File: src/rtl/fizzbuzz_pkg.sv
// rtl/fizzbuzz_pkg.sv - shared state/class enums and reset-default divisors for the fizz/buzz sequencer
package fizzbuzz_pkg;

  typedef enum logic [1:0] {
    IDLE = 2'd0,
    RUN  = 2'd1,
    DONE = 2'd2
  } fb_state_e;

  typedef enum logic [1:0] {
    NONE     = 2'd0,
    FIZZ     = 2'd1,
    BUZZ     = 2'd2,
    FIZZBUZZ = 2'd3
  } fb_class_e;

  localparam int DEF_FIZZ = 3;
  localparam int DEF_BUZZ = 5;

endpackage

File: src/rtl/residue_counter.sv
// rtl/residue_counter.sv - incremental modulo counter; reports residue zero without a divider
module residue_counter #(
  parameter int DW = 8
) (
  input  logic          clk,
  input  logic          resetn,
  input  logic          clr,
  input  logic          step,
  input  logic [DW-1:0] divisor,
  output logic          zero
);

  logic [DW-1:0] r_res;
  logic          w_wrap;

  // Divisors 0 and 1 pin the residue at 0; zero is masked separately for divisor 0.
  assign w_wrap = (divisor <= DW'(1)) || (r_res == divisor - DW'(1));

  always_ff @(posedge clk) begin
    if (!resetn) begin
      r_res <= '0;
    end else if (clr) begin
      r_res <= '0;
    end else if (step) begin
      r_res <= w_wrap ? '0 : r_res + DW'(1);
    end
  end

  assign zero = (divisor != '0) && (r_res == '0);

endmodule

File: src/rtl/fizzbuzz_sequencer.sv
// rtl/fizzbuzz_sequencer.sv - fizz/buzz run controller; per-class beat stats under FIZZBUZZ_SEQ_STATS_EN
module fizzbuzz_sequencer
  import fizzbuzz_pkg::*;
#(
  parameter  int DW      = 8,
  parameter  int MAX_LEN = 100,
  localparam int CW      = $clog2(MAX_LEN + 1)
) (
  input  logic          clk,
  input  logic          resetn,
  input  logic          cfg_valid,
  input  logic [DW-1:0] cfg_fizz,
  input  logic [DW-1:0] cfg_buzz,
  input  logic [CW-1:0] cfg_len,
  input  logic          start,
  input  logic          abort,
  output logic          busy,
  output logic          done,
  output logic          out_valid,
  input  logic          out_ready,
  output logic [CW-1:0] out_count,
  output logic [1:0]    out_class
`ifdef FIZZBUZZ_SEQ_STATS_EN
  ,
  output logic [CW-1:0] stat_fizz,
  output logic [CW-1:0] stat_buzz,
  output logic [CW-1:0] stat_fizzbuzz
`endif
);

  fb_state_e     r_state;
  fb_state_e     w_state_nxt;
  logic [DW-1:0] r_fizz;
  logic [DW-1:0] r_buzz;
  logic [CW-1:0] r_len;
  logic [CW-1:0] r_count;
  logic [CW-1:0] w_len_sat;
  logic [CW-1:0] w_len_eff;
  logic          w_cfg_load;
  logic          w_start;
  logic          w_fire;
  logic          w_last;
  logic          w_fizz_zero;
  logic          w_buzz_zero;

  assign w_cfg_load = (r_state == IDLE) && cfg_valid;
  assign w_start    = (r_state == IDLE) && start;
  assign w_fire     = (r_state == RUN) && out_ready;
  assign w_last     = (r_count + CW'(1)) == r_len;
  assign w_len_sat  = (cfg_len > CW'(MAX_LEN)) ? CW'(MAX_LEN) : cfg_len;
  // A config written alongside start governs the run it starts.
  assign w_len_eff  = w_cfg_load ? w_len_sat : r_len;

  always_ff @(posedge clk) begin
    if (!resetn) begin
      r_state <= IDLE;
    end else begin
      r_state <= w_state_nxt;
    end
  end

  always_comb begin
    w_state_nxt = r_state;
    case (r_state)
      IDLE: begin
        if (start) begin
          w_state_nxt = (w_len_eff == '0) ? DONE : RUN;
        end
      end
      RUN: begin
        if (abort) begin
          w_state_nxt = IDLE;
        end else if (w_fire && w_last) begin
          w_state_nxt = DONE;
        end
      end
      DONE:    w_state_nxt = IDLE;
      default: w_state_nxt = IDLE;
    endcase
  end

  always_comb begin
    busy      = (r_state != IDLE);
    out_valid = (r_state == RUN);
    done      = (r_state == DONE);
    out_class = NONE;
    if (r_state == RUN) begin
      out_class = {w_buzz_zero, w_fizz_zero};
    end
  end

  always_ff @(posedge clk) begin
    if (!resetn) begin
      r_fizz  <= DW'(DEF_FIZZ);
      r_buzz  <= DW'(DEF_BUZZ);
      r_len   <= CW'(MAX_LEN);
      r_count <= '0;
    end else begin
      if (w_cfg_load) begin
        r_fizz <= cfg_fizz;
        r_buzz <= cfg_buzz;
        r_len  <= w_len_sat;
      end
      if (w_start) begin
        r_count <= '0;
      end else if (w_fire) begin
        r_count <= r_count + CW'(1);
      end
    end
  end

  assign out_count = r_count;

  residue_counter #(.DW(DW)) u_fizz_res (
    .clk     (clk),
    .resetn  (resetn),
    .clr     (w_start),
    .step    (w_fire),
    .divisor (r_fizz),
    .zero    (w_fizz_zero)
  );

  residue_counter #(.DW(DW)) u_buzz_res (
    .clk     (clk),
    .resetn  (resetn),
    .clr     (w_start),
    .step    (w_fire),
    .divisor (r_buzz),
    .zero    (w_buzz_zero)
  );

`ifdef FIZZBUZZ_SEQ_STATS_EN
  logic [CW-1:0] r_stat_fizz;
  logic [CW-1:0] r_stat_buzz;
  logic [CW-1:0] r_stat_fizzbuzz;

  always_ff @(posedge clk) begin
    if (!resetn) begin
      r_stat_fizz     <= '0;
      r_stat_buzz     <= '0;
      r_stat_fizzbuzz <= '0;
    end else if (w_start) begin
      r_stat_fizz     <= '0;
      r_stat_buzz     <= '0;
      r_stat_fizzbuzz <= '0;
    end else if (w_fire) begin
      case (out_class)
        FIZZ:     r_stat_fizz     <= r_stat_fizz + CW'(1);
        BUZZ:     r_stat_buzz     <= r_stat_buzz + CW'(1);
        FIZZBUZZ: r_stat_fizzbuzz <= r_stat_fizzbuzz + CW'(1);
        default:  ;
      endcase
    end
  end

  assign stat_fizz     = r_stat_fizz;
  assign stat_buzz     = r_stat_buzz;
  assign stat_fizzbuzz = r_stat_fizzbuzz;
`endif

endmodule

File: config.mk
export PLATFORM = ihp-sg13g2
export DESIGN_NAME = fizzbuzz_sequencer
export DESIGN_NICKNAME = d
export VERILOG_FILES = /design/src/rtl/fizzbuzz_pkg.sv /design/src/rtl/residue_counter.sv /design/src/rtl/fizzbuzz_sequencer.sv
export SDC_FILE = /design/constraint.sdc
export NUM_CORES = 1
export LEC_CHECK = 0
export BUFFER_PORTS_ARGS = -buffer_cell sg13g2_buf_4
export CAP_MARGIN = 10
export CORE_MARGIN = 20
export CORE_UTILIZATION = 46
export DETAILED_ROUTE_END_ITERATION = 7
export PLACE_DENSITY = 0.77
export SLEW_MARGIN = 20
export SYNTH_ARGS = -nofsm -noshare
export SYNTH_HDL_FRONTEND = slang
export SYNTH_SLANG_ARGS = --single-unit
File: constraint.sdc
create_clock -name clk -period 2.95 [get_ports clk]
set_input_delay 0.295 -clock clk [delete_from_list [all_inputs] [get_ports clk]]
set_output_delay 0.295 -clock clk [all_outputs]
set_load 0.01 [all_outputs]
File: ihp-sg13g2_excerpts/config.mk
# Excerpt of ihp-sg13g2/config.mk
# A value set with ?= is a default, which the design's own settings replace.
export DONT_USE_CELLS += \
sg13g2_lgcp_1 \
sg13g2_sighold \
sg13g2_slgcp_1 \
sg13g2_dfrbp_2
export CORE_MARGIN ?= 17.5
export PLACE_DENSITY ?= 0.65
export MIN_ROUTING_LAYER    ?= Metal2
export MAX_ROUTING_LAYER    ?= Metal5
File: ihp-sg13g2_excerpts/tech.lef
# Excerpt of ihp-sg13g2/lef/sg13g2_tech.lef
LAYER Metal1
  TYPE ROUTING ;
  DIRECTION HORIZONTAL ;
  PITCH 0.42 ;
  WIDTH 0.16 ;
END Metal1
LAYER Metal2
  TYPE ROUTING ;
  DIRECTION VERTICAL ;
  PITCH 0.48 ;
  WIDTH 0.20 ;
END Metal2
LAYER Metal3
  TYPE ROUTING ;
  DIRECTION HORIZONTAL ;
  PITCH 0.42 ;
  WIDTH 0.20 ;
END Metal3
LAYER Metal4
  TYPE ROUTING ;
  DIRECTION VERTICAL ;
  PITCH 0.48 ;
  WIDTH 0.20 ;
END Metal4
LAYER Metal5
  TYPE ROUTING ;
  DIRECTION HORIZONTAL ;
  PITCH 0.42 ;
  WIDTH 0.20 ;
END Metal5
# Excerpt of ihp-sg13g2/lef/sg13g2_stdcell.lef
SITE CoreSite
  CLASS CORE ;
  SIZE 0.48 BY 3.78 ;
END CoreSite
File: ihp-sg13g2_excerpts/setRC.tcl
# Excerpt of ihp-sg13g2/setRC.tcl
# Resistance in kohm and capacitance in pF, per um of wire. Final timing uses extracted values instead.
set_layer_rc -layer Metal2 -resistance 2.53519E-03 -capacitance 1.69121E-04
set_layer_rc -layer Metal3 -resistance 1.54329E-03 -capacitance 1.82832E-04
set_layer_rc -layer Metal4 -resistance 6.31424E-04 -capacitance 1.66454E-04
set_layer_rc -layer Metal5 -resistance 6.84051E-04 -capacitance 8.57431E-05
set_wire_rc -signal -resistance 2.07259E-03 -capacitance 1.73072E-04
set_wire_rc -clock -resistance 2.48603E-03 -capacitance 1.44812E-04
File: ihp-sg13g2_excerpts/cells.lib
/* Parts of the Liberty data used for synthesis and timing (excerpt, values as in the source). It
   holds, for a selection of cell families, the type with the most instances after synthesis (run
   1). It also covers part of the worst setup path after layout (run 1). Delay tables are given for
   some arcs of that path, cut to the rows and columns near its slews and loads. Of an arc's
   conditions, only those that set its delay on the path are kept. Other cells, attributes and
   tables are omitted. */
/* ihp-sg13g2/lib/sg13g2_stdcell_typ_1p20V_25C.lib */
library (sg13g2_stdcell_typ_1p20V_25C) {
  delay_model : table_lookup;
  capacitive_load_unit (1,pf);
  leakage_power_unit : "1pW";
  time_unit : "1ns";
  voltage_unit : "1V";
  nom_temperature : 25;
  nom_voltage : 1.2;
  operating_conditions (sg13g2_stdcell_typ_1p20V_25C) {
    process : 1;
    temperature : 25;
    voltage : 1.2;
  }
  lu_table_template (TIMING_DELAY_7x7ds1) {
    variable_1 : input_net_transition;
    variable_2 : total_output_net_capacitance;
  }
  cell (sg13g2_a21oi_1) {
    area : 9.072;
    cell_leakage_power : 114.477;
    pin (Y) {
      direction : "output";
      function : "!((A1*A2)+B1)";
      timing () {
        related_pin : "A2";
        timing_sense : negative_unate;
        timing_type : combinational;
        cell_rise (TIMING_DELAY_7x7ds1) {
          index_1 ("0.0186, 0.0966, 0.174");
          index_2 ("0.001, 0.0234");
          values ( \
            "0.0549455, 0.186451", \
            "0.0831245, 0.219637", \
            "0.100136, 0.247476" \
          );
        }
      }
    }
    pin (A1) {
      direction : "input";
      capacitance : 0.00301392;
      rise_capacitance : 0.00298592;
      fall_capacitance : 0.00304192;
    }
    pin (A2) {
      direction : "input";
      capacitance : 0.00304949;
      rise_capacitance : 0.00309582;
      fall_capacitance : 0.00300316;
    }
    pin (B1) {
      direction : "input";
      capacitance : 0.00287829;
      rise_capacitance : 0.0029488;
      fall_capacitance : 0.00280779;
    }
  }
  cell (sg13g2_and2_1) {
    area : 9.072;
    pin (X) {
      direction : "output";
      function : "(A*B)";
      timing () {
        related_pin : "B";
        timing_sense : positive_unate;
        timing_type : combinational;
        cell_rise (TIMING_DELAY_7x7ds1) {
          index_1 ("0.174, 0.3294");
          index_2 ("0.001, 0.0234");
          values ( \
            "0.12286, 0.19369", \
            "0.153264, 0.226618" \
          );
        }
      }
    }
    pin (A) {
      direction : "input";
      capacitance : 0.00254256;
      rise_capacitance : 0.00254437;
      fall_capacitance : 0.00254074;
    }
    pin (B) {
      direction : "input";
      capacitance : 0.00253612;
      rise_capacitance : 0.0025895;
      fall_capacitance : 0.00248274;
    }
  }
  cell (sg13g2_buf_1) {
    area : 7.2576;
    pin (X) {
      direction : "output";
      function : "A";
      timing () {
        related_pin : "A";
        timing_sense : positive_unate;
        timing_type : combinational;
        cell_rise (TIMING_DELAY_7x7ds1) {
          index_1 ("0.0186, 0.0966");
          index_2 ("0.0234, 0.039, 0.0648");
          values ( \
            "0.115315, 0.158891, 0.230819", \
            "0.149228, 0.192875, 0.26469" \
          );
        }
      }
    }
    pin (A) {
      direction : "input";
      capacitance : 0.00226339;
      rise_capacitance : 0.00229273;
      fall_capacitance : 0.00223405;
    }
  }
  cell (sg13g2_dfrbpq_1) {
    area : 48.9888;
    cell_leakage_power : 510.516;
    pin (Q) {
      direction : "output";
      function : "IQ";
      timing () {
        related_pin : "CLK";
        timing_sense : non_unate;
        timing_type : rising_edge;
        cell_fall (TIMING_DELAY_7x7ds1) {
          index_1 ("0.0186, 0.0966");
          index_2 ("0.001, 0.0234");
          values ( \
            "0.154285, 0.209118", \
            "0.191894, 0.246853" \
          );
        }
      }
    }
    pin (CLK) {
      direction : "input";
      capacitance : 0.00276968;
      rise_capacitance : 0.00296935;
      fall_capacitance : 0.00253673;
    }
    pin (D) {
      direction : "input";
      capacitance : 0.00141962;
      rise_capacitance : 0.00140953;
      fall_capacitance : 0.00142972;
    }
    pin (RESET_B) {
      direction : "input";
      capacitance : 0.00508666;
      rise_capacitance : 0.00509659;
      fall_capacitance : 0.00507838;
    }
    ff (IQ,IQN) {
      clear : "RESET_B'";
      clocked_on : "CLK";
      next_state : "D";
    }
  }
  cell (sg13g2_mux2_1) {
    area : 18.144;
    pin (X) {
      direction : "output";
      function : "(!S*A0)+(S*A1)";
      timing () {
        related_pin : "S";
        timing_sense : positive_unate;
        timing_type : combinational;
        when : "(!A0 * A1)";
        cell_rise (TIMING_DELAY_7x7ds1) {
          index_1 ("0.0966, 0.174, 0.3294");
          index_2 ("0.001, 0.0234");
          values ( \
            "0.113414, 0.183284", \
            "0.136715, 0.207691", \
            "0.171314, 0.244714" \
          );
        }
      }
    }
    pin (A0) {
      direction : "input";
      capacitance : 0.00278055;
      rise_capacitance : 0.00282301;
      fall_capacitance : 0.00273808;
    }
    pin (A1) {
      direction : "input";
      capacitance : 0.00288461;
      rise_capacitance : 0.0029269;
      fall_capacitance : 0.00284232;
    }
    pin (S) {
      direction : "input";
      capacitance : 0.00505031;
      rise_capacitance : 0.00509659;
      fall_capacitance : 0.00500403;
    }
  }
  cell (sg13g2_nand2_1) {
    area : 7.2576;
    cell_leakage_power : 81.2456;
    pin (Y) {
      direction : "output";
      function : "!(A*B)";
    }
    pin (A) {
      direction : "input";
      capacitance : 0.00288593;
      rise_capacitance : 0.00292764;
      fall_capacitance : 0.00284422;
    }
    pin (B) {
      direction : "input";
      capacitance : 0.00297812;
      rise_capacitance : 0.00309603;
      fall_capacitance : 0.0028602;
    }
  }
  cell (sg13g2_nor2_1) {
    area : 7.2576;
    pin (Y) {
      direction : "output";
      function : "!(A+B)";
      timing () {
        related_pin : "A";
        timing_sense : negative_unate;
        timing_type : combinational;
        cell_rise (TIMING_DELAY_7x7ds1) {
          index_1 ("0.0186, 0.0966, 0.174");
          index_2 ("0.0234, 0.039");
          values ( \
            "0.172917, 0.262696", \
            "0.20404, 0.294121", \
            "0.231196, 0.322426" \
          );
        }
      }
    }
    pin (A) {
      direction : "input";
      capacitance : 0.00304068;
      rise_capacitance : 0.00301218;
      fall_capacitance : 0.00306918;
    }
    pin (B) {
      direction : "input";
      capacitance : 0.00291906;
      rise_capacitance : 0.00299277;
      fall_capacitance : 0.00284534;
    }
  }
  cell (sg13g2_nor3_1) {
    area : 9.072;
    cell_leakage_power : 95.0841;
    pin (Y) {
      direction : "output";
      function : "!(A+B+C)";
    }
    pin (A) {
      direction : "input";
      capacitance : 0.00301098;
      rise_capacitance : 0.00297013;
      fall_capacitance : 0.00305182;
    }
    pin (B) {
      direction : "input";
      capacitance : 0.00302226;
      rise_capacitance : 0.00301265;
      fall_capacitance : 0.00303188;
    }
    pin (C) {
      direction : "input";
      capacitance : 0.00289876;
      rise_capacitance : 0.00297618;
      fall_capacitance : 0.00282134;
    }
  }
  cell (sg13g2_or2_1) {
    area : 9.072;
    pin (X) {
      direction : "output";
      function : "(A+B)";
      timing () {
        related_pin : "B";
        timing_sense : positive_unate;
        timing_type : combinational;
        cell_fall (TIMING_DELAY_7x7ds1) {
          index_1 ("0.0966, 0.174");
          index_2 ("0.001, 0.0234");
          values ( \
            "0.117977, 0.183621", \
            "0.140645, 0.207804" \
          );
        }
      }
    }
    pin (A) {
      direction : "input";
      capacitance : 0.00246875;
      rise_capacitance : 0.0024593;
      fall_capacitance : 0.00247819;
    }
    pin (B) {
      direction : "input";
      capacitance : 0.00229712;
      rise_capacitance : 0.00234896;
      fall_capacitance : 0.00224527;
    }
  }
}
# After elaboration in Yosys (flattened, before gate mapping)
# Cells that the tools add are included.
dict set report totals {
  in_bits 29
  output_inout_bits 12
  regBits 48
}
dict set report classes {
  eq_ne 7
  order_cmp 3
  n_bitwise 1
  add_sub_neg 5
  n_reduce_logical 17
  mux 10
}
# operator count
set op_table {}
lappend op_table {{8-bit by 1-bit adder with 8-bit output (second input constant)} 2}
lappend op_table {{8-bit == test} 2}
lappend op_table {{8-bit by 1-bit less-or-equal comparator with 1-bit output (second input constant)} 2}
lappend op_table {{8-bit zero test} 2}
lappend op_table {{8-bit two-way mux} 2}
lappend op_table {{8-bit nonzero test} 2}
lappend op_table {{8-bit by 1-bit subtractor with 8-bit output (second input constant)} 2}
lappend op_table {{7-bit two-way mux} 2}
lappend op_table {{2-bit two-way mux} 5}
lappend op_table {{7-bit by 1-bit adder with 7-bit output (second input constant)} 1}
lappend op_table {{7-bit == test} 1}
lappend op_table {{7-bit > comparator (second input constant)} 1}
lappend op_table {{7-bit zero test} 1}
lappend op_table {{1-bit logical AND} 6}
lappend op_table {{2-bit one-hot mux with 2 select lines} 1}
lappend op_table {{3-bit by 2-bit inequality test with 1-bit output (second input constant)} 1}
lappend op_table {{2-bit by 1-bit == test with 1-bit output (second input constant)} 1}
lappend op_table {{2-bit == test (second input constant)} 1}
lappend op_table {{2-bit zero test} 1}
lappend op_table {{1-bit logical OR} 2}
lappend op_table {{2-bit inequality test (second input constant)} 1}
lappend op_table {{2-bit AND reduction} 1}
lappend op_table {{2-bit nonzero test} 1}
lappend op_table {{2-bit OR reduction} 1}
lappend op_table {{1-bit inverter} 1}

# Logic depth before layout (Yosys ltp)
# Gate-level depths: netlist (run 1).
dict set report depth {
  word_depth 7
  depth_mapped 7
  mapped_depth_nobuf 6
}

# Hierarchy
# A second synthesis (run 1) with hierarchy kept.
dict set report unflattened {
  hier_cells 374
  area_unflattened_um2 5484.8
}
# mod cells_per_inst n_inst area_each_um2
set modules_own_cells {}
lappend modules_own_cells {fizzbuzz_sequencer 190 1 2984.7}
lappend modules_own_cells {residue_counter 92 2 1250.0}

# Worst setup path before layout (run 1)
# No wires, ideal clock.
dict set report synth_path {
  kind {register -> register}
  from {reg r_fizz[1]}
  to {reg u_fizz_res.r_res[1]}
  setup_ns 0.142
  synth_period_minus_slack_ns 1.272
  arrival_time_ns 1.130
  slack_ns 1.678
  path_buffers 1
  path_stages_with_launch 8
  t_required_ns 2.808
  cell_sequence {dfrbpq_1 -> nor4_2 -> and2_1 -> buf_8 -> mux2_1 -> nor4_2 -> nor4_2 -> nor4_1}
}
dict set report synth_via {
  elab_chain_len 4
  word_cells_on_any_way 5
  cone_classes {add/sub (1); order compare (1); eq/ne (1); mux (1); reduce/logical (1)}
}
# element line_no
set synth_rtl {}
lappend synth_rtl {{start: declaration} fizzbuzz_sequencer.sv:33} ;# logic [DW-1:0] r_fizz;
lappend synth_rtl {{start signal: assignment} fizzbuzz_sequencer.sv:94} ;# r_fizz <= DW'(DEF_FIZZ);
lappend synth_rtl {{start signal: assignment} fizzbuzz_sequencer.sv:100} ;# r_fizz <= cfg_fizz;
lappend synth_rtl {{8-bit by 1-bit subtractor with 8-bit output} residue_counter.sv:17} ;# assign w_wrap = (divisor <= DW'(1)) || (r_res == divisor - DW'(1));
lappend synth_rtl {{8-bit == test} residue_counter.sv:17}
lappend synth_rtl {{1-bit logical OR (*)} residue_counter.sv:17}
lappend synth_rtl {{8-bit two-way mux (*)} residue_counter.sv:25} ;# r_res <= w_wrap ? '0 : r_res + DW'(1);
lappend synth_rtl {{end signal: assignment} residue_counter.sv:25}
lappend synth_rtl {{end: declaration} residue_counter.sv:13} ;# logic [DW-1:0] r_res;
# Mark *: on every way between the ends. The rest lies on a longest branch, timed or not.
# A chain may end at the register's enable or synchronous reset.

# Final worst setup path (run 1)
dict set report layout_path {
  from {reg r_state[0]}
  to {reg r_state[1]}
}
dict set report layout_via {
  elab_chain_len 7
  word_cells_on_any_way 13
  cone_classes {eq/ne (3); mux (4); reduce/logical (6)}
}
# element line_no
set layout_rtl {}
lappend layout_rtl {{start: declaration} fizzbuzz_sequencer.sv:31} ;# fb_state_e r_state;
lappend layout_rtl {{start signal: assignment} fizzbuzz_sequencer.sv:58} ;# r_state <= w_state_nxt;
lappend layout_rtl {{2-bit zero test} {fizzbuzz_sequencer.sv:46, fizzbuzz_sequencer.sv:64}}
lappend layout_rtl {{1-bit logical AND} fizzbuzz_sequencer.sv:46} ;# assign w_cfg_load = (r_state == IDLE) && cfg_valid;
lappend layout_rtl {{7-bit two-way mux} -}
lappend layout_rtl {{7-bit zero test} fizzbuzz_sequencer.sv:67} ;# w_state_nxt = (w_len_eff == '0) ? DONE : RUN;
lappend layout_rtl {{2-bit two-way mux} fizzbuzz_sequencer.sv:67}
lappend layout_rtl {{2-bit two-way mux} fizzbuzz_sequencer.sv:66} ;# if (start) begin
lappend layout_rtl {{2-bit one-hot mux with 2 select lines} fizzbuzz_sequencer.sv:64} ;# case (r_state)
# Parallel ways exist; a longest one is shown, timed or not. The select of a mux whose other input is x is not followed.

# Cells and area after synthesis (run 1), for the excerpt's cell types
# lib_cell count area_um2
set synth_cells_by_type {}
lappend synth_cells_by_type {nand2_1 58 420.9}
lappend synth_cells_by_type {dfrbpq_1 48 2351.5}
lappend synth_cells_by_type {nor3_1 25 226.8}
lappend synth_cells_by_type {nor2_1 23 166.9}
lappend synth_cells_by_type {a21oi_1 21 190.5}
lappend synth_cells_by_type {buf_1 9 65.3}
lappend synth_cells_by_type {and2_1 8 72.6}
lappend synth_cells_by_type {mux2_1 7 127.0}
lappend synth_cells_by_type {or2_1 3 27.2}
lappend synth_cells_by_type {{types not in the excerpt (25)} 148 1705.5}
lappend synth_cells_by_type {{all cells} 350 5354.3}

# Cell delays on the worst setup path of the routed design (run 1)
# Extracted parasitics: loads include the wires, and delays are computed at the effective capacitance, not at the whole load.
dict set report layout_launch {
  kind {register -> register}
  launch_clk_at_ns 0.2290
}
# lib_cell pins edges input_wire_delay_ns in_slew_ns fanout output_load_pF arc_delay_ns out_arrival_ns
set layout_path_arcs {}
lappend layout_path_arcs {dfrbpq_1 {CLK -> Q} {rise -> fall} 0.0000 0.0466 4 0.0151 0.2024 0.4313}
lappend layout_path_arcs {nor2_1 {A -> Y} {fall -> rise} 0.0001 0.0545 6 0.0258 0.2011 0.6325}
lappend layout_path_arcs {and2_1 {B -> X} {rise -> rise} 0.0004 0.2243 4 0.0157 0.1798 0.8127}
lappend layout_path_arcs {buf_1 {A -> X} {rise -> rise} 0.0001 0.0772 8 0.0452 0.2012 1.0140}
lappend layout_path_arcs {mux2_1 {S -> X} {rise -> rise} 0.0003 0.1889 2 0.0073 0.1600 1.1743}
lappend layout_path_arcs {nand4_1 {C -> Y} {rise -> fall} 0.0000 0.0485 2 0.0089 0.1526 1.3270}
lappend layout_path_arcs {or2_1 {B -> X} {fall -> fall} 0.0001 0.1391 1 0.0040 0.1395 1.4665}
lappend layout_path_arcs {a21oi_1 {A2 -> Y} {fall -> rise} 0.0000 0.0333 1 0.0020 0.0665 1.5330}
dict set report layout_capture {
  arrival_time_ns 1.5330
  t_required_ns 3.0554
  slack_ns 1.5224
}

==> results.cfg, run 1 <==
[run_status]
status = complete, no violations

[critical_path]
worstPathMaxFanout = 8
critPathArrivalTime_ns = 1.53
crit_path_cell_trace = nor2_1, and2_1, buf_1, mux2_1, nand4_1, or2_1, a21oi_1
worstSetupPathType = register to register
cp.required_ns = 3.06
cp.buffers_inverters = 1
reg2reg_depth = 7
worstReg2RegEnd = r_state[1]
crit_path_end_kind = register
rrSetupSlack_ns = 1.52
rr_startpoint = r_state[0]
critPathTopFamily = simple AND/OR/NAND/NOR gates
start_kind = register
critical_path.max_stage_delay_ns = 0.20
cp_slowest_cell = dfrbpq_1

[cts]
htreeDepth = 3
cts_tree = done
cts_resized = 0
clk_pin_slew_ns = 0.05
worstSkewPairLatency_ns = 0.23
cts_setup_buffers = 0
cts.sinks = 48
postCtsHoldBufs = 0
cts_root_buffer = buf_4
clockBufferDepth = 2
cts_buffers = 9

[cells_and_area]
area_growth_pct = 18.71
fin_cells = 445
n_fill_cell = 617
finalNetCount = 476
diodes = 0
layout-drive-gt1-share_pct = 12.58

[timing]
slew_headroom_pct = 85.65
rsz0062_at_grt = false
tightest_slew_ns = 0.3598
finalCritPeriodShare_pct = 48.39
fin_skew_ns = 0.004902
timing.final.max_slew_violations = 0
max_freq_mhz = 700.5
min_period_ns = 1.428
finalSetupViolations = 0
tns_ns = 0
drv_fanout = 0
final_hold_viol_count = 0

[job]
maxCapViolCount = 0

[yosys]
ys.flop_type = dfrbpq_1
yosys_warnings = 1
synth_comb_area_leader = simple AND/OR/NAND/NOR gates
synthCells = 350
synthTopCellsByArea = dfrbpq_1 (44%), nand2_1 (7.9%), xnor2_1 (4.9%)
synthSimpleGateAreaFrac_pct = 32.12
ys_ff_latch = 48
synth_area_per_cell_um2 = 15.30
muxShareOfSynthArea_pct = 2.745
synth_area_um2 = 5354
synth_compound_area_share_pct = 7.353
ys_seq_area_share_pct = 43.92
yosysTopAreaCell = dfrbpq_1
synth_xor_area_share_pct = 9.488
yosysTopAreaCellShare_pct = 43.92
ys_types = 34

[floorplan]
die_y_um = 147.9
rows = 27
coreArea_um2 = 10970
die_x_um = 147.9
tapCellCount = 0
dieArea_um2 = 21870
initial_utilization_pct = 48.79
ios = 41

[pwr]
vdd_ir_drop_max_mv = 1.872
powerDensity_nw_per_um2 = 205.0
finalPower_mw = 1.303
power_leakage_nw = 312.5

[routing]
drc = 0
dr.pass1.iters = 4
via_count = 2557
drt_iter0_markers = 194
wire_per_inst_um = 21.60
dr_wl_metal4_um = 118
drtAntennaViolNets = 0
drt_wl_total_um = 9614
dr_wl_metal3_um = 4245
vias_per_cell = 5.746
wl_metal2_um = 5249

[global_route]
grt_pass1_wl_um = 15580
grt_max_degree = 9
track_usage_pct = 6.261
grt-ovfl-total = 0
antenna_found_initial = 0
grt_pass1_vias = 2549

[min_path]
holdPathStages = 3
min-delay-start = cfg_buzz[4]
hold_path_class = primary input to register
min_to = r_buzz[4]

[placement]
dp_cells = 436
dpl.hpwl_um = 7882
portBuffers = 40
gp_congestion = 0.5248
cells in the final DEF (no fill, tap or decap):
cell / Yosys / routed
a21o_1: 2 / 2
a21oi_1: 21 / 21
a21oi_2: 1 / 1
a221oi_1: 3 / 3
a22oi_1: 1 / 1
and2_1: 8 / 8
and3_1: 2 / 2
and4_1: 3 / 3
buf_1: 9 / 13
buf_4: 1 / 49
dfrbpq_1: 48 / 48
inv_1: 15 / 15
mux2_1: 7 / 7
mux2_2: 1 / 1
nand2_1: 58 / 58
nand2b_1: 9 / 9
nand3_1: 17 / 17
nand3b_1: 5 / 5
nand4_1: 6 / 6
nor2_1: 23 / 23
nor2b_1: 6 / 6
nor3_1: 25 / 25
nor4_1: 16 / 16
nor4_2: 4 / 4
o21ai_1: 12 / 12
or2_1: 3 / 3
or3_1: 1 / 1
or3_2: 1 / 1
or4_1: 2 / 2
tiehi: 1 / 48
xnor2_1: 18 / 18
xor2_1: 17 / 17
flip-flops by register name, indices dropped and copies added (netlist names):
register and cells:
out_count 7, r_buzz 8, r_fizz 8, r_len 7, r_state 2, u_buzz_res.r_res 8, u_fizz_res.r_res 8
logic make-up (layout without fill, tap and decap cells):
logic type / Yosys count / count (layout)
compound gates: 40 / 40
simple gates: 189 / 189
flops: 48 / 48
other cells: 1 / 48
mux: 8 / 8
buf+inv: 29 / 77
xor+xnor: 35 / 35
area by class of cell:
cell class / instances / area, um2 / share of cell area [%]
Timing Repair Buffer: 53 / 675.0 / 10.62
Sequential cell: 48 / 2351 / 37.00
Multi-Input combinational cell: 272 / 2769 / 43.56
Clock buffer: 9 / 130.6 / 2.055
Tie cell: 48 / 348.4 / 5.481
Inverter: 15 / 81.65 / 1.285
worst reg2reg max path: cells and delay by family, from the launching register on:
family	cells	stage delay, ns
flip-flops	1	0.20
multiplexers	1	0.16
buffers and inverters	1	0.20
AO/OA/AOI/OAI	1	0.07
AND/OR/NAND/NOR	4	0.67
cell usage after synthesis, types with 2 or more instances:
cell type	n
nor2b_1	6
a21oi_1	21
nand4_1	6
a21o_1	2
nand2_1	58
a221oi_1	3
and4_1	3
nor2_1	23
inv_1	15
nor3_1	25
and3_1	2
nor4_2	4
and2_1	8
nor4_1	16
xnor2_1	18
xor2_1	17
or2_1	3
or4_1	2
o21ai_1	12
nand3b_1	5
buf_1	9
buf_8	2
mux2_1	7
nand3_1	17
buf_2	2
dfrbpq_1	48
nand2b_1	9
through the flow:
| stage | hold WS [ns] | area [um2] | worst slack (ns) | util [%] |
|---|---|---|---|---|
| 2_1_floorplan | 0.2892 | 5695 | 1.678 | - |
| 3_3_place_gp | 0.3110 | 6225 | 1.444 | 56.73 |
| 3_5_place_dp | 0.3134 | 6225 | 1.399 | 56.73 |
| 4_1_cts | 0.2215 | 6356 | 1.511 | 57.92 |
| 5_1_grt | 0.2119 | 6356 | 1.382 | 57.92 |
| 6_report | 0.2318 | 6356 | 1.522 | 57.92 |
power by group:
part / total, mW / internal (mW) / switching, mW
sequential: 0.918 / 0.899 / 0.0192
clock: 0.246 / 0.112 / 0.134
combinational: 0.139 / 0.0651 / 0.0734
per-layer routing:
metal | share of wire, % | GRT usage (%) | vias up
Metal5 | 0 | 0 | -
Metal4 | 1.2 | 0 | 0
Metal3 | 44 | 10.02 | 28
Metal2 | 55 | 15.71 | 1145
Metal1 | - | - | 1384
how the worst max path moves through the flow:
stage | from | end | slack, ns | cells after the start
floorplan | r_fizz[1] | u_fizz_res.r_res[1] | 1.68 | 7
global placement | out_ready | u_fizz_res.r_res[7] | 1.44 | 7
finish | r_state[0] | r_state[1] | 1.52 | 7
CTS | r_buzz[1] | out_class[1] | 1.51 | 6
detailed placement | out_ready | u_fizz_res.r_res[7] | 1.40 | 7
global route | r_buzz[1] | out_class[1] | 1.38 | 6
(Power assumes the default switching activity.)
==> inputs of run 2 (changes only) <==
==> constraint.sdc (replaced) <==
create_clock -name clk -period 1.37 [get_ports clk]
set_input_delay 0.137 -clock clk [delete_from_list [all_inputs] [get_ports clk]]
set_output_delay 0.137 -clock clk [all_outputs]
set_load 0.01 [all_outputs]
==> run 2 against run 1 <==
  * Register-to-register slack got worse by 1.5 ns
  * Total power up 120%
  * Clock skew is 0.0036 ns higher
  * Combinational power increased by 130%
  * Largest power group unchanged
==> results.cfg, run 2 (synthesized netlist as in run 1, its figures left out) <==
[run_status]
status = complete, no violations

[cts]
htreeDepth = 3
worstSkewPairLatency_ns = 0.23
cts_tree = done
cts.sinks = 48
cts_root_buffer = buf_4
cts_buffers = 9
clockBufferDepth = 2
clk_pin_slew_ns = 0.04
postCtsHoldBufs = 0

[cells_and_area]
diodes = 0
final_util_pct = 58.78
layout-drive-gt1-share_pct = 13.16
area_growth_pct = 20.47
register_area_um2 = 2353
multi_input_area_um2 = 2774
final_cell_mix = nand2_1 (58), buf_4 (50), tiehi (48), dfrbpq_1 (47), nor3_1 (25)
finalNetCount = 487
fin_cells = 456
layout_commonest_cell = nand2_1
n_fill_cell = 619

[global_route]
use_metal2_pct = 16.84
grt_use_metal4_pct = 0
grt_max_degree = 9
track_usage_pct = 6.353
grt_pass1_vias = 2567
busiest_layer = Metal2
grt_pass1_wl_um = 15690
metal3_usage_pct = 9.489
grt-ovfl-total = 0
antenna_found_initial = 0

[critical_path]
cp.buffers_inverters = 0
crit_start = r_fizz[3]
crit_path_cell_trace = nor4_2, and2_2, mux2_1, nor4_2, nor4_2, nor4_1
worstReg2RegEnd = u_fizz_res.r_res[1]
rrSetupSlack_ns = 0.03
crit_cells = 6
worstPathMaxFanout = 8
cp_slowest_cell = dfrbpq_2
crit_end = u_fizz_res.r_res[1]
worstSetupPathType = register to register
cp.required_ns = 1.45
crit_top_cell = nor4_2
crit_path_end_kind = register
critPathTopFamily = simple AND/OR/NAND/NOR gates
rr_startpoint = r_fizz[3]
critPathArrivalTime_ns = 1.42
critical_path.max_stage_delay_ns = 0.21
reg2reg_depth = 6
start_kind = register

[floorplan]
die_x_um = 147.9
tapCellCount = 0
coreArea_um2 = 10970
rows = 27
initial_utilization_pct = 48.79
die_y_um = 147.9
ios = 41
dieArea_um2 = 21870

[routing]
wire_per_inst_um = 22.03
via_count = 2653
drt_wl_total_um = 10040
dr.pass1.iters = 4
drtAntennaViolNets = 0
drc = 0
drt_iter0_markers = 160
vias_per_cell = 5.818

[timing]
tightest_slew_ns = 0.3088
fin_skew_ns = 0.008520
timing.final.max_slew_violations = 0
min_period_ns = 1.336
tns_ns = 0
final_hold_viol_count = 0
finalCritPeriodShare_pct = 97.53
drv_fanout = 0
max_freq_mhz = 748.4
slew_headroom_pct = 87.69
finalSetupViolations = 0
rsz0062_at_grt = true

[pwr]
vdd_ir_drop_max_mv = 8.283
clkPwrFrac_pct = 18.8
p_seq_share_pct = 70.0
internal_power_mw = 2.324
power_leakage_nw = 307.5
p_switching_mw = 0.4935
sw_frac_of_total_pct = 17.52
powerDensity_nw_per_um2 = 436.8
comb_power_share_pct = 11.1

[job]
maxCapViolCount = 0

[placement]
portBuffers = 40
dpl.hpwl_um = 8102
gp_congestion = 0.5245
dp_cells = 444

[min_path]
min-delay-start = resetn
hold_path_class = primary input to register
==> run 2: cell count changes in the layout (fill, tap and decap cells not counted) <==
cell / change
buf_1: +10
nor2_1: -1
nor2_2: +1
and2_1: -1
buf_4: +1
dfrbpq_2: +1
dfrbpq_1: -1
and2_2: +1
==> run 2: stage by stage <==
stage	cell area, um2	hold slack (ns)	total power, mW	setup slack, ns
5_1_grt	6450	0.03288	2.912	-0.03440
6_report	6450	0.05594	2.817	0.03378
3_3_place_gp	6283	0.2928	2.292	0.09732
2_1_floorplan	5695	0.2375	2.182	0.09840
4_1_cts	6414	0.04474	2.826	0.005697
3_5_place_dp	6283	0.2920	2.300	0.02437
==> run 2: area by class of cell <==
type	count	area share, %
Sequential cell	48	36.48
Clock buffer	9	2.025
Tie cell	48	5.401
Multi-Input combinational cell	272	43.01
Inverter	15	1.266
Timing Repair Buffer	64	11.81
==> run 2: layer usage <==
layer / wire length, um / up-vias
Metal1: - / 1410
Metal2: 5566 / 1169
Metal3: 4223 / 74
Metal4: 254 / 0
Metal5: 0 / -
==> run 2: timing repair <==
| action | CTS | global route |
|---|---|---|
| endpoints found under the hold margin | 0 | 0 |
| setup buffers | 0 | 3 |
| gates resized for setup | 0 | 3 |
| endpoints found under the setup margin | 0 | 13 |
==> run 2: worst min-delay path by stage <==
stage / end / depth (start not counted) / slack, ns
after floorplan: r_state[0] / 2 / 0.24
after global placement: r_len[2] / 2 / 0.29
after detailed placement: r_len[2] / 2 / 0.29
after CTS: r_len[2] / 2 / 0.04
after global routing: r_len[2] / 2 / 0.03
final: r_len[2] / 2 / 0.06
==> run 2: power by group through the flow <==
| stage | clock network (mW) | logic (mW) | registers (mW) |
|---|---|---|---|
| floorplan | 0 | 0.198 | 1.98 |
| global placement | 0 | 0.298 | 1.99 |
| detailed placement | 0 | 0.305 | 2.00 |
| CTS | 0.549 | 0.306 | 1.97 |
| global route | 0.593 | 0.344 | 1.97 |
| finish | 0.531 | 0.314 | 1.97 |
